## src/rtl/mau_pkg.sv

```systemverilog
// Shared encodings for the data-memory access unit: sizes, FSM states,
// default read latency and the alignment rule.
package mau_pkg;

  localparam logic [1:0] SZ_B = 2'b00;
  localparam logic [1:0] SZ_H = 2'b01;
  localparam logic [1:0] SZ_W = 2'b10;

  localparam int unsigned RD_LAT_DEF = 1;

  typedef enum logic [1:0] {
    ST_IDLE,
    ST_RD,
    ST_WR,
    ST_RESP
  } state_e;

  // Illegal size, or a half/word whose address is not naturally aligned.
  function automatic logic misaligned(input logic [1:0] size, input logic [1:0] lo);
    return (size == 2'b11) ||
           ((size == SZ_H) && lo[0]) ||
           ((size == SZ_W) && (lo != 2'b00));
  endfunction

endpackage

```

## src/rtl/mau_align.sv

```systemverilog
// Little-endian lane logic: extracts and extends load data, and merges
// store data into the old memory word for sub-word writes.
module mau_align
  import mau_pkg::*;
(
  input  logic [1:0]  size_i,
  input  logic [1:0]  lane_i,
  input  logic        is_unsigned_i,
  input  logic [31:0] rword_i,
  input  logic [31:0] wdata_i,
  output logic [31:0] load_data_o,
  output logic [31:0] merged_o
);

  logic [31:0] shifted;
  logic [31:0] mask;
  logic [31:0] lane_mask;

  assign shifted   = rword_i >> {lane_i, 3'b000};
  assign lane_mask = mask << {lane_i, 3'b000};
  assign merged_o  = (rword_i & ~lane_mask) | ((wdata_i << {lane_i, 3'b000}) & lane_mask);

  always_comb begin
    // NOTE: every combinational output gets a value on every path, so no latch is inferred.
    load_data_o = rword_i;
    mask        = 32'hFFFF_FFFF;
    case (size_i)
      SZ_B: begin
        mask        = 32'h0000_00FF;
        load_data_o = is_unsigned_i ? {24'b0, shifted[7:0]} : {{24{shifted[7]}}, shifted[7:0]};
      end
      SZ_H: begin
        mask        = 32'h0000_FFFF;
        load_data_o = is_unsigned_i ? {16'b0, shifted[15:0]} : {{16{shifted[15]}}, shifted[15:0]};
      end
      default: ;
    endcase
  end

endmodule

```

## src/rtl/mem_access_unit.sv

```systemverilog
// Data-memory initiator: one load/store per handshake, with read-modify-write
// for sub-word stores and early rejection of misaligned/illegal requests.
module mem_access_unit
  import mau_pkg::*;
#(
  parameter int unsigned RD_LAT = RD_LAT_DEF,
  parameter int unsigned AW     = 32
) (
  input  logic          clk,
  input  logic          rst,
  input  logic          req_valid,
  output logic          req_ready,
  input  logic          req_we,
  input  logic [1:0]    req_size,
  input  logic          req_unsigned,
  input  logic [AW-1:0] req_addr,
  input  logic [31:0]   req_wdata,
  output logic          resp_valid,
  output logic [31:0]   resp_rdata,
  output logic          resp_err,
  output logic          mRead,
  output logic          mWrite,
  output logic [AW-1:0] addr_out,
  output logic [31:0]   write_data,
  input  logic [31:0]   m_rdata
);

  localparam int unsigned   CW       = (RD_LAT > 1) ? $clog2(RD_LAT) : 1;
  localparam logic [CW-1:0] CNT_LAST = CW'(RD_LAT - 1);

  state_e        state_q, state_d;
  logic [CW-1:0] cnt_q, cnt_d;
  logic [AW-1:0] addr_q, addr_d;
  logic [1:0]    lane_q, lane_d;
  logic [1:0]    size_q, size_d;
  logic          we_q, we_d;
  logic          uns_q, uns_d;
  logic          err_q, err_d;
  logic [31:0]   wdata_q, wdata_d;
  logic [31:0]   wr_word_q, wr_word_d;
  logic [31:0]   rdata_q, rdata_d;

  logic [31:0]   load_data;
  logic [31:0]   merged;
  logic          req_bad;

  assign req_bad = misaligned(req_size, req_addr[1:0]);

  mau_align u_align (
    .size_i        (size_q),
    .lane_i        (lane_q),
    .is_unsigned_i (uns_q),
    .rword_i       (m_rdata),
    .wdata_i       (wdata_q),
    .load_data_o   (load_data),
    .merged_o      (merged)
  );

  always_ff @(posedge clk) begin
    // NOTE: sequential state uses non-blocking assignments so all registers update together.
    if (rst) begin
      state_q   <= ST_IDLE;
      cnt_q     <= '0;
      addr_q    <= '0;
      lane_q    <= '0;
      size_q    <= '0;
      we_q      <= 1'b0;
      uns_q     <= 1'b0;
      err_q     <= 1'b0;
      wdata_q   <= '0;
      wr_word_q <= '0;
      rdata_q   <= '0;
    end else begin
      state_q   <= state_d;
      cnt_q     <= cnt_d;
      addr_q    <= addr_d;
      lane_q    <= lane_d;
      size_q    <= size_d;
      we_q      <= we_d;
      uns_q     <= uns_d;
      err_q     <= err_d;
      wdata_q   <= wdata_d;
      wr_word_q <= wr_word_d;
      rdata_q   <= rdata_d;
    end
  end

  always_comb begin
    state_d   = state_q;
    cnt_d     = cnt_q;
    addr_d    = addr_q;
    lane_d    = lane_q;
    size_d    = size_q;
    we_d      = we_q;
    uns_d     = uns_q;
    err_d     = err_q;
    wdata_d   = wdata_q;
    wr_word_d = wr_word_q;
    rdata_d   = rdata_q;
    case (state_q)
      ST_IDLE: begin
        if (req_valid) begin
          addr_d  = {req_addr[AW-1:2], 2'b00};
          lane_d  = req_addr[1:0];
          size_d  = req_size;
          we_d    = req_we;
          uns_d   = req_unsigned;
          wdata_d = req_wdata;
          err_d   = req_bad;
          cnt_d   = '0;
          rdata_d = '0;
          if (req_bad) begin
            state_d = ST_RESP;
          end else if (req_we && (req_size == SZ_W)) begin
            state_d   = ST_WR;
            wr_word_d = req_wdata;
          end else begin
            state_d = ST_RD;
          end
        end
      end
      ST_RD: begin
        // The last read cycle captures memory data: loads finish, sub-word stores merge.
        if (cnt_q == CNT_LAST) begin
          if (we_q) begin
            state_d   = ST_WR;
            wr_word_d = merged;
          end else begin
            state_d = ST_RESP;
            rdata_d = load_data;
          end
        end else begin
          cnt_d = cnt_q + CW'(1);
        end
      end
      ST_WR:   state_d = ST_RESP;
      ST_RESP: begin
        state_d = ST_IDLE;
        err_d   = 1'b0;
      end
      default: state_d = ST_IDLE;
    endcase
  end

  assign req_ready  = (state_q == ST_IDLE);
  assign resp_valid = (state_q == ST_RESP);
  assign resp_err   = (state_q == ST_RESP) && err_q;
  assign resp_rdata = rdata_q;
  assign mRead      = (state_q == ST_RD);
  assign mWrite     = (state_q == ST_WR);
  assign addr_out   = addr_q;
  assign write_data = wr_word_q;

endmodule

```

## config.mk

```make
export PLATFORM = ihp-sg13g2
export DESIGN_NAME = mem_access_unit
export DESIGN_NICKNAME = d
export VERILOG_FILES = /design/src/rtl/mau_pkg.sv /design/src/rtl/mau_align.sv /design/src/rtl/mem_access_unit.sv
export SDC_FILE = /design/constraint.sdc
export NUM_CORES = 1
export LEC_CHECK = 0
export BUFFER_PORTS_ARGS = -buffer_cell sg13g2_buf_2
export CAP_MARGIN = 20
export CELL_PAD_IN_SITES_DETAIL_PLACEMENT = 1
export CELL_PAD_IN_SITES_GLOBAL_PLACEMENT = 1
export CORE_MARGIN = 24
export CORE_UTILIZATION = 43
export CTS_BUF_LIST = sg13g2_buf_4 sg13g2_buf_8 sg13g2_buf_16
export DETAILED_ROUTE_END_ITERATION = 8
export GPL_ROUTABILITY_DRIVEN = 0
export GPL_TIMING_DRIVEN = 0
export PLACE_DENSITY_LB_ADDON = 0.08
export SLEW_MARGIN = 5
export SYNTH_ARGS = -nofsm -noshare
export SYNTH_HDL_FRONTEND = slang
export SYNTH_SLANG_ARGS = --single-unit
```

## constraint.sdc

```tcl
create_clock -name clk -period 1.47 [get_ports clk]
set_clock_uncertainty 0.2 [all_clocks]
set_input_delay 0.294 -clock clk [delete_from_list [all_inputs] [get_ports clk]]
set_output_delay 0.294 -clock clk [all_outputs]
set_load 0.01 [all_outputs]
```

==> results of run 1 <==
-- critical path, stage by stage (launching register included) --
cell      delay (ns)
dfrbpq_2        0.18
buf_8           0.08
nor2_2          0.08
and2_1          0.12
buf_8           0.08
a22oi_1         0.08
buf_4           0.12
buf_8           0.09
buf_16          0.07
a221oi_1        0.17
nor3_1          0.07
-- final cells by class --
cell class	instances	area, um^2	share of cell area, %
Buffer	76	952.6	4.534
Clock buffer	49	1504	7.160
Clock inverter	7	38.10	0.1814
Inverter	24	134.3	0.6391
Multi-Input combinational cell	614	6361	30.28
Sequential cell	135	6617	31.50
Tie cell	137	994.3	4.733
Timing Repair Buffer	380	4405	20.97
-- cell usage after synthesis --
cell type | instances | area [um^2]
a21o_1 | 2 | 25.40
a21oi_1 | 121 | 1098
a221oi_1 | 32 | 464.5
a22oi_1 | 11 | 119.3
and2_1 | 12 | 108.9
and3_1 | 2 | 25.40
buf_1 | 43 | 312.1
buf_2 | 20 | 181.4
buf_4 | 10 | 145.2
buf_8 | 6 | 141.5
dfrbpq_1 | 135 | 6613
inv_1 | 24 | 130.6
mux2_1 | 74 | 1343
mux4_1 | 1 | 38.10
nand2_1 | 196 | 1422
nand2b_1 | 5 | 45.36
nand2b_2 | 1 | 14.52
nand3_1 | 4 | 36.29
nand3b_1 | 1 | 12.70
nand4_1 | 1 | 10.89
nor2_1 | 46 | 333.8
nor2_2 | 2 | 21.77
nor2b_1 | 10 | 90.72
nor2b_2 | 1 | 12.70
nor3_1 | 28 | 254.0
nor3_2 | 9 | 147.0
o21ai_1 | 52 | 471.7
or2_1 | 2 | 18.14
or3_1 | 1 | 12.70
tiehi | 1 | 7.258
tielo | 1 | 7.258
-- registers in the layout (all words and copies together), names as in the netlist --
| signal | count |
|---|---|
| uns_q | 1 |
| write_data | 32 |
| err_q | 1 |
| resp_rdata | 32 |
| size_q | 2 |
| we_q | 1 |
| addr_out | 30 |
| wdata_q | 32 |
| lane_q | 2 |
| state_q | 2 |
-- layer usage --
| layer | part of all wire (%) | global-route usage, % | up-vias |
|---|---|---|---|
| Metal4 | 3.7 | 0.4440 | 2 |
| Metal3 | 44 | 19.76 | 245 |
| Metal5 | 0.060 | 0 | - |
| Metal1 | - | - | 4040 |
| Metal2 | 53 | 31.14 | 4017 |
-- per-stage QoR --
step / setup TNS (ns) / setup slack [ns]
after detailed placement: -32.48 / -0.5888
after global placement: -3.905 / -0.1428
final: -0.03285 / -0.01548
after global routing: -1.769 / -0.08104
after floorplan: 0 / 0.1467
after CTS: -0.1069 / -0.05877
-- what timing repair did --
action / in CTS / in global routing
pin swaps: 11 / 36
setup buffers: 21 / 19
hold buffers: 83 / 0
gates resized for setup: 107 / 70
setup endpoints to repair: 123 / 109
gates cloned: 0 / 0
endpoints found under the hold margin: 93 / 0
-- kinds of logic after synthesis --
family                 after synthesis
multiplexers                        75
flip-flops                         135
other                                2
AO/OA/AOI/OAI                      218
AND/OR/NAND/NOR                    321
buffers and inverters              103
-- where the power goes --
group	switching, mW	internal [mW]
combinational	0.993	0.907
clock	1.40	3.24
sequential	0.0994	5.29
total	2.49	9.43
-- worst paths after layout --
check | to | from | depth (start not counted)
setup / recovery | write_data[14] | state_q[0] | 10
hold / removal | resp_rdata[1] | m_rdata[1] | 3
setup reg to reg | write_data[14] | state_q[0] | 10
hold reg to reg | resp_rdata[5] | resp_rdata[5] | 2
==> summary.txt, run 1 <==
Placement
  – Dpl hpwl: 36.43 mm
  – Placed cells: 1,247
  – IO buf count: 200
  – Cell Area, Placed: 0.01688 mm^2

Logic synthesis
  – Xor/xnor share of the synthesized area: 0%
  – Cell variety after synth: 31
  – Mapped Cells: 854
  – FF+latch count, synth: 135
  – Largest family of logic cells by synthesized area: simple AND/OR/NAND/NOR gates
  – Synthesized cell area: 0.01367 mm^2
  – Sequential share of the synthesized area: 48.39%
  – Post-synthesis mux area share: 10.10%
  – Post-synthesis compound-gate area fraction: 15.94%
  – Synth Area per Inst: 16.00 um^2
  – Yosys warnings: 1
  – Simple-gate portion of the synthesized area: 18.79%

Setup path
  – Critical path class: reg -> reg
  – Crit Path Max Fanout: 6
  – Crit path launch type: flip-flop
  – CP arrival: 1.53 ns
  – Kind of end point of the critical path: flip-flop
  – R2R Setup Slk: -0.02 ns
  – Worst Path Required: 1.52 ns

Drt
  – Drt pass-1 iters: 4
  – Vias: 8,304
  – DR iter-0 viols: 471
  – Avg WL per Cell: 34.96 um
  – Routed wire length: 49.71 mm
  – Metal4 WL: 1.820 mm
  – Number of remaining DRC errors: 0
  – Metal2 WL: 26.10 mm
  – WL Metal3: 21.76 mm
  – DR vias/cell: 5.840
  – Antenna-violating nets left: 0

CTS
  – TritonCTS Sinks: 135
  – Skew-Pair Late Insertion Delay: 0.37 ns
  – H-tree depth: 5
  – TritonCTS buffer count: 49
  – CTS root buf: buf_8
  – CTS tree: built
  – Clock slew at reported path FFs: 0.02 ns
  – CTS max path bufs: 3

Timing
  – Fmax: 673.2 MHz
  – Max-fanout violation count: 1
  – Final Cycle Share: 101.1%
  – Crit path time final: 1.485 ns
  – Final Max Slew Viols: 0
  – Hold Slack: 0.03214 ns
  – Least-Margin Pin Slew: 0.3610 ns
  – RSZ-0062 raised after global routing: true
  – Fin worst setup slack: -0.01548 ns
  – Final setup fails: 3
  – Max_slew headroom: 85.60%
  – Hold Fails Final Rpt: 0

Flow run
  – Max-Cap Viols: 0

Floorplan
  – Row cnt: 46
  – Total die area: 0.05120 mm^2
  – Initial core utilization: 44.13%
  – Tap Count: 0
  – Die height: 226.3 um
  – IO Count: 204
  – Chip width: 226.3 um
  – CORE AREA: 0.03096 mm^2

Outcome
  – Status: finished with violations
  – Failing checks: max-fanout violations, negative setup slack

Layout
  – Post-layout util: 67.84%
  – Fillers: 1,990
  – Area grow syn2layout: 53.72%
  – Most frequent cells in the layout: buf_2 (222), nand2_1 (183), tiehi (135)
  – Final Net Count: 1,520
  – Post-route design area: 0.02101 mm^2
  – Non-Filler Instances: 1,422
  – Fraction of layout cells with a size suffix above 1: 28.06%
  – Ant. Diodes: 0
  – Commonest non-fill, non-tap cell in the layout: buf_2

GRT
  – Global-route wire length before repair: 70.62 mm
  – Vias in the first global route: 8,717
  – Total grt overflow: 0
  – Initial antenna violation count: 0
  – GRT Total Usage: 12.53%
  – Pin count of the biggest net entering global routing: 17

Hold path
  – Worst min path class: in -> reg

Pwr
  – Pwr/cell area: 567.6 mW/mm^2
  – Tot Pwr: 11.92 mW
  – Worst VDD drop: 8110 uV
  – Leak: 646.4 nW
No activity file was read; power rests on OpenSTA's default activity.
==> inputs of run 2 (changes only) <==
--- a/config.mk
+++ b/config.mk
@@ -7,10 +7,8 @@
 export LEC_CHECK = 0
 export BUFFER_PORTS_ARGS = -buffer_cell sg13g2_buf_2
 export CAP_MARGIN = 20
-export CELL_PAD_IN_SITES_DETAIL_PLACEMENT = 1
-export CELL_PAD_IN_SITES_GLOBAL_PLACEMENT = 1
 export CORE_MARGIN = 24
-export CORE_UTILIZATION = 43
+export CORE_UTILIZATION = 55
 export CTS_BUF_LIST = sg13g2_buf_4 sg13g2_buf_8 sg13g2_buf_16
 export DETAILED_ROUTE_END_ITERATION = 8
 export GPL_ROUTABILITY_DRIVEN = 0
==> run 2 against run 1 <==
  * The run still ends with max-fanout violations, negative setup slack unresolved
  * Fmax fell by 2.5%
  * Final area grew 1.3%
  * Die area fell by 17%
  * Largest power group unchanged
  * Routed wire length fell by 5.8%
  * Combinational power is essentially flat
==> summary.txt, run 2 (same netlist as run 1, synthesis figures left out) <==
Timing
  – Hold Slack: 0.04876 ns
  – Final setup fails: 11
  – Least-Margin Pin Slew: 0.3385 ns
  – Final setup TNS: -0.2549 ns
  – Final Max Slew Viols: 0
  – Max-fanout violation count: 1
  – Hold Fails Final Rpt: 0
  – Crit path time final: 1.524 ns
  – Fmax: 656.1 MHz
  – Fin worst setup slack: -0.05409 ns
  – Final Cycle Share: 103.7%
  – Max_slew headroom: 86.50%
  – RSZ-0062 raised after global routing: true

Setup path
  – CP arrival: 1.57 ns
  – Delay-heaviest family, CP: buffers and inverters
  – Kind of end point of the critical path: flip-flop
  – Buf/Inv on CP: 5
  – Crit Path Max Fanout: 7
  – Critical path class: reg -> reg
  – CP peak stage delay: 0.19 ns
  – Slowest-stage cell, CP: a221oi_1
  – Critical Path, Cell by Cell: buf_8, nor2_2, and2_1, buf_8, a22oi_1, buf_8, buf_16, buf_16, a221oi_1, nor3_2
  – CP dominant cell by count: buf_8
  – Worst Path Required: 1.52 ns
  – Crit path launch type: flip-flop

Layout
  – Commonest non-fill, non-tap cell in the layout: buf_2
  – Post-route design area: 0.02129 mm^2
  – Fraction of layout cells with a size suffix above 1: 29.65%
  – Area grow syn2layout: 55.76%
  – Most frequent cells in the layout: buf_2 (221), nand2_1 (183), tiehi (135)
  – Final Net Count: 1,511
  – Ant. Diodes: 0

Hold path
  – Worst min path class: in -> reg

Placement
  – Dpl hpwl: 32.86 mm
  – IO buf count: 200
  – Cell Area, Placed: 0.01688 mm^2

Floorplan
  – Chip width: 205.6 um
  – Tap Count: 0
  – Total die area: 0.04228 mm^2
  – CORE AREA: 0.02440 mm^2
  – Row cnt: 41
  – Initial core utilization: 56.01%
  – IO Count: 204
  – Die height: 205.6 um

Outcome
  – Status: finished with violations
  – Failing checks: max-fanout violations, negative setup slack

CTS
  – CTS max path bufs: 3
  – Skew-Pair Late Insertion Delay: 0.37 ns
  – CTS tree: built
  – H-tree depth: 5
  – TritonCTS buffer count: 49
  – Clock slew at reported path FFs: 0.03 ns
  – CTS root buf: buf_8
  – TritonCTS Sinks: 135

Drt
  – Vias: 8,780
  – Antenna-violating nets left: 0
  – DR iter-0 viols: 861
  – Drt pass-1 iters: 5
  – Avg WL per Cell: 33.12 um
  – Routed wire length: 46.80 mm
  – DR vias/cell: 6.214
  – Number of remaining DRC errors: 0

GRT
  – Global-route wire length before repair: 66.05 mm
  – GRT Total Usage: 14.15%
  – Pin count of the biggest net entering global routing: 17
  – Vias in the first global route: 8,488
  – Initial antenna violation count: 0
  – Total grt overflow: 0

Pwr
  – Pwr/cell area: 560.1 mW/mm^2
  – Tot Pwr: 11.92 mW
  – Leak: 413.7 nW
  – Worst VDD drop: 10,650 uV

Flow run
  – Max-Cap Viols: 0
[run 2: timing repair]
item / CTS / global route
setup buffers: 19 / 16
endpoints found under the setup margin: 98 / 91
gates resized for setup: 91 / 111
pin swaps: 7 / 29
cloned: 0 / 0
endpoints found under the hold margin: 96 / 0
hold buffers: 84 / 0
[run 2: area by class of cell]
cell class                 instances  area, um^2
buffer                            75        1020
clock buffer                      49        1504
clock inverter                     7       38.10
fill                             777        3114
inverter                          24       134.3
multi-input combinational        614        6494
sequential                       135        6617
tie                              137       994.3
timing repair buffer             372        4485
[run 2: path summary, 6_finish.rpt]
path                 startpoint             end  slack (ns)  cells past startpoint
hold / removal      m_rdata[27]  resp_rdata[11]        0.05                      5
hold reg to reg   resp_rdata[1]   resp_rdata[1]        0.08                      2
setup reg to reg     state_q[0]  write_data[14]       -0.05                     10
setup / recovery     state_q[0]  write_data[14]       -0.05                     10
[run 2: tightest hold or removal path, delay by kind of cell]
family,cells,cell delay [ns]
AO/OA/AOI/OAI,2,0.14
AND/OR/NAND/NOR,2,0.08
buffers and inverters,1,0.07
[run 2: per-layer routing]
| layer | up-vias | global-route usage [%] | wire (um) | share of wire, % |
|---|---|---|---|---|
| Metal1 | 4024 | - | - | - |
| Metal2 | 4168 | 35.25 | 22560 | 48 |
| Metal3 | 581 | 21.73 | 19950 | 43 |
| Metal4 | 7 | 1.235 | 4254 | 9.1 |
| Metal5 | - | 0 | 41 | 0.088 |
[run 2: power by group]
part           switching [mW]  internal [mW]
sequential              0.102           5.29
clock                    1.41           3.24
combinational           0.975          0.916
total                    2.48           9.44
[run 2: per-stage QoR]
| stage | utilization, % | cells | worst slack (ns) |
|---|---|---|---|
| 2_1_floorplan | - | 989 | 0.1467 |
| 3_3_place_gp | 67.46 | 1189 | -0.1005 |
| 3_5_place_dp | 69.19 | 1247 | -0.4709 |
| 4_1_cts | 83.74 | 1404 | -0.05374 |
| 5_1_grt | 87.24 | 1413 | -0.1272 |
| 6_report | 87.24 | 1413 | -0.05409 |
==> inputs of run 3 (changes only) <==
--- a/config.mk
+++ b/config.mk
@@ -14,6 +14,7 @@
 export GPL_ROUTABILITY_DRIVEN = 0
 export GPL_TIMING_DRIVEN = 0
 export PLACE_DENSITY_LB_ADDON = 0.08
+export SETUP_SLACK_MARGIN = 0.5
 export SLEW_MARGIN = 5
 export SYNTH_ARGS = -nofsm -noshare
 export SYNTH_HDL_FRONTEND = slang
==> run 3 against run 2 <==
  * The flow now stops in global routing
  * Synthesized area stayed put
  * Synthesized cell count stayed put
==> summary.txt, run 3 <==
Outcome
  – Status: did not finish
  – Last stage: global routing
  – Error: [ERROR DPL-0038] Utilization greater than 100%, impossible to legalize

Placement
  – Dpl hpwl: 32.58 mm
  – IO buf count: 200

Floorplan
  – Chip width: 205.6 um
  – IO Count: 204
  – Initial core utilization: 56.01%
  – Row cnt: 41
  – Die height: 205.6 um

Logic synthesis
  – Mapped Cells: 854
  – Sequential share of the synthesized area: 48.39%
  – Yosys warnings: 1
  – Most used DFF post-synth: dfrbpq_1
  – Ranking of synthesized cells by area: dfrbpq_1 (48%), nand2_1 (10%), mux2_1 (9.8%)
  – Synth Area per Inst: 16.00 um^2
  – Most frequent cell after synthesis: nand2_1
  – Share of the synthesized area in the top cell type: 48.39%
  – FF+latch count, synth: 135
  – Commonest cells post-synth: nand2_1 (196), dfrbpq_1 (135), a21oi_1 (121)
  – Synthesized cell area: 0.01367 mm^2
  – Synth area leader: dfrbpq_1
  – Cell variety after synth: 31

CTS
  – TritonCTS Sinks: 135
  – CTS max path bufs: 3
  – H-tree depth: 5
  – TritonCTS buffer count: 49
  – CTS root buf: buf_8

Timing
  – Grt repair worst endpoint: write_data[19]$_SDFFE_PP0P_/D
  – Kind of the worst endpoint: register input

GRT
  – Pin count of the biggest net entering global routing: 17
-- run 3: cell counts after synthesis --
No cell type changed its count.
-- run 3: cell families after synthesis --
| kind of cell | synth area share (%) |
|---|---|
| simple gates | 18.79 |
| compound gates | 15.94 |
| flops | 48.39 |
| buf+inv | 6.665 |
| mux | 10.10 |
| other cells | 0.1062 |
-- run 3: metrics by stage --
stage | instances | area (um^2) | worst slack (ns)
after detailed placement | 1246 | 17140 | -0.5206
after global placement | 1189 | 16730 | -0.08799
after floorplan | 989 | 14910 | 0.1973
after CTS | 1451 | 23630 | -0.07200
-- run 3: what timing repair did --
item	in CTS
setup buffers	67
hold buffers	81
setup endpoints to repair	232
cloned	0
endpoints found under the hold margin	90
pin swaps	116
gates resized for setup	406
==> inputs of run 4 (changes only) <==
--- a/config.mk
+++ b/config.mk
@@ -8,13 +8,11 @@
 export BUFFER_PORTS_ARGS = -buffer_cell sg13g2_buf_2
 export CAP_MARGIN = 20
 export CORE_MARGIN = 24
-export CORE_UTILIZATION = 55
-export CTS_BUF_LIST = sg13g2_buf_4 sg13g2_buf_8 sg13g2_buf_16
+export CORE_UTILIZATION = 40
 export DETAILED_ROUTE_END_ITERATION = 8
 export GPL_ROUTABILITY_DRIVEN = 0
 export GPL_TIMING_DRIVEN = 0
-export PLACE_DENSITY_LB_ADDON = 0.08
-export SETUP_SLACK_MARGIN = 0.5
+export PLACE_DENSITY_LB_ADDON = 0.15
 export SLEW_MARGIN = 5
 export SYNTH_ARGS = -nofsm -noshare
 export SYNTH_HDL_FRONTEND = slang
==> run 4 against run 3 <==
  * The flow now finishes, with violations (max-fanout violations, negative setup slack)
==> summary.txt, run 4 (same netlist as run 1, synthesis figures left out) <==
CTS
  – CTS max path bufs: 3
  – H-tree depth: 5
  – TritonCTS buffer count: 49
  – Skew-Pair Late Insertion Delay: 0.37 ns
  – CTS tree: built
  – CTS root buf: buf_8
  – Clock slew at reported path FFs: 0.03 ns
  – TritonCTS Sinks: 135

Drt
  – Drt pass-1 iters: 5
  – Number of remaining DRC errors: 0
  – Metal4 WL: 1.723 mm
  – Avg WL per Cell: 31.51 um
  – WL Metal3: 20.81 mm
  – Antenna-violating nets left: 0
  – DR iter-0 viols: 397
  – Top routing layer in use: Metal5
  – Routed wire length: 44.62 mm
  – Metal2 WL: 21.95 mm
  – DR vias/cell: 5.655
  – Vias: 8,007

Floorplan
  – CORE AREA: 0.03353 mm^2
  – Chip width: 232.8 um
  – IO Count: 204
  – Tap Count: 0
  – Total die area: 0.05421 mm^2
  – Initial core utilization: 40.76%
  – Row cnt: 48
  – Die height: 232.8 um

Layout
  – Commonest non-fill, non-tap cell in the layout: buf_2
  – Post-layout util: 62.40%
  – Most frequent cells in the layout: buf_2 (224), nand2_1 (189), tiehi (135)
  – Final Net Count: 1,514
  – Fraction of layout cells with a size suffix above 1: 27.12%
  – Ant. Diodes: 0
  – Area grow syn2layout: 53.11%
  – Post-route design area: 0.02092 mm^2

Timing
  – Max_slew headroom: 86.62%
  – Crit path time final: 1.501 ns
  – Hold Fails Final Rpt: 0
  – Max-fanout violation count: 1
  – Fmax: 666.1 MHz
  – Final Max Slew Viols: 0
  – Final Cycle Share: 102.1%
  – Final setup TNS: -0.04408 ns
  – Fin worst setup slack: -0.03121 ns
  – RSZ-0062 raised after global routing: true
  – Least-Margin Pin Slew: 0.3356 ns
  – Final setup fails: 2

Setup path
  – R2R Setup Slk: -0.03 ns
  – CP arrival: 1.54 ns
  – Crit Path Max Fanout: 7
  – Critical path class: reg -> reg
  – Crit path launch type: flip-flop
  – Kind of end point of the critical path: flip-flop
  – Worst Path Required: 1.51 ns

Pwr
  – Clock share of power: 39.2%
  – P_int: 9.425 mW
  – Pwr/cell area: 567.1 mW/mm^2
  – Switch Pwr: 2.439 mW
  – Sw frac: 20.56%
  – Worst VDD drop: 21,880 uV
  – Flop pwr share: 45.4%
  – Comb power frac: 15.4%
  – Leak: 959.3 nW

GRT
  – GRT Total Usage: 10.68%
  – Pin count of the biggest net entering global routing: 17
  – Vias in the first global route: 8,245
  – Global-route wire length before repair: 64.05 mm
  – Total grt overflow: 0
  – Initial antenna violation count: 0

Placement
  – Dpl hpwl: 34.76 mm
  – Place WS: -0.5941 ns
  – Cell Area, Placed: 0.01688 mm^2
  – IO buf count: 200

Flow run
  – Max-Cap Viols: 0

Hold path
  – Worst min path class: in -> reg

Outcome
  – Failing checks: max-fanout violations, negative setup slack
  – Status: finished with violations
==> run 4: worst paths after layout <==
| kind | start | to | depth (start not counted) |
|---|---|---|---|
| max | state_q[0] | write_data[14] | 10 |
| min | m_rdata[7] | resp_rdata[7] | 3 |
| max reg2reg | state_q[0] | write_data[14] | 10 |
| min reg2reg | resp_rdata[2] | resp_rdata[2] | 2 |
==> run 4: power by group through the flow <==
stage	registers, mW	logic (mW)	clock network (mW)
floorplan	5.42	0.789	0
global placement	5.41	1.33	0
detailed placement	5.42	1.41	0
CTS	5.38	1.70	4.69
global route	5.40	1.97	4.88
finish	5.38	1.83	4.65
==> run 4: stage by stage <==
| step | hold slack (ns) | power (mW) | std cells |
|---|---|---|---|
| 4_1_cts | 0.009044 | 11.76 | 1403 |
| 5_1_grt | 0.03296 | 12.25 | 1416 |
| 3_3_place_gp | 0.07323 | 6.735 | 1189 |
| 6_report | 0.02897 | 11.87 | 1416 |
| 2_1_floorplan | 0.07731 | 6.209 | 989 |
| 3_5_place_dp | 0.07812 | 6.826 | 1247 |
==> run 4: layout make-up <==
| cell class | instances | area [um^2] |
|---|---|---|
| clock inverters | 7 | 38.10 |
| flip-flops and latches | 135 | 6617 |
| multi-input cells | 614 | 6300 |
| plain buffers | 75 | 961.6 |
| repair buffers | 375 | 4375 |
| clock buffers | 49 | 1504 |
| inverters | 24 | 134.3 |
| fillers | 1720 | 12610 |
| tie cells | 137 | 994.3 |
==> run 4: repair_timing <==
action,in CTS,in global routing
pin swaps,12,24
setup buffers,22,16
endpoints found under the hold margin,93,0
setup endpoints to repair,98,99
hold buffers,81,0
resized for setup,86,77
==> run 4: layer usage <==
metal | vias up | GRT usage [%]
Metal1 | 4034 | -
Metal2 | 3735 | 25.07
Metal3 | 232 | 18.08
Metal4 | 6 | 0.2005
Metal5 | - | 0.08915
==> run 4: worst max-delay path: stages, from the launching register on <==
cell,delay (ns)
dfrbpq_1,0.18
buf_8,0.08
nor2_2,0.08
and2_1,0.12
buf_8,0.08
a22oi_1,0.06
buf_4,0.11
buf_8,0.09
buf_16,0.07
a221oi_1,0.20
nor3_1,0.08
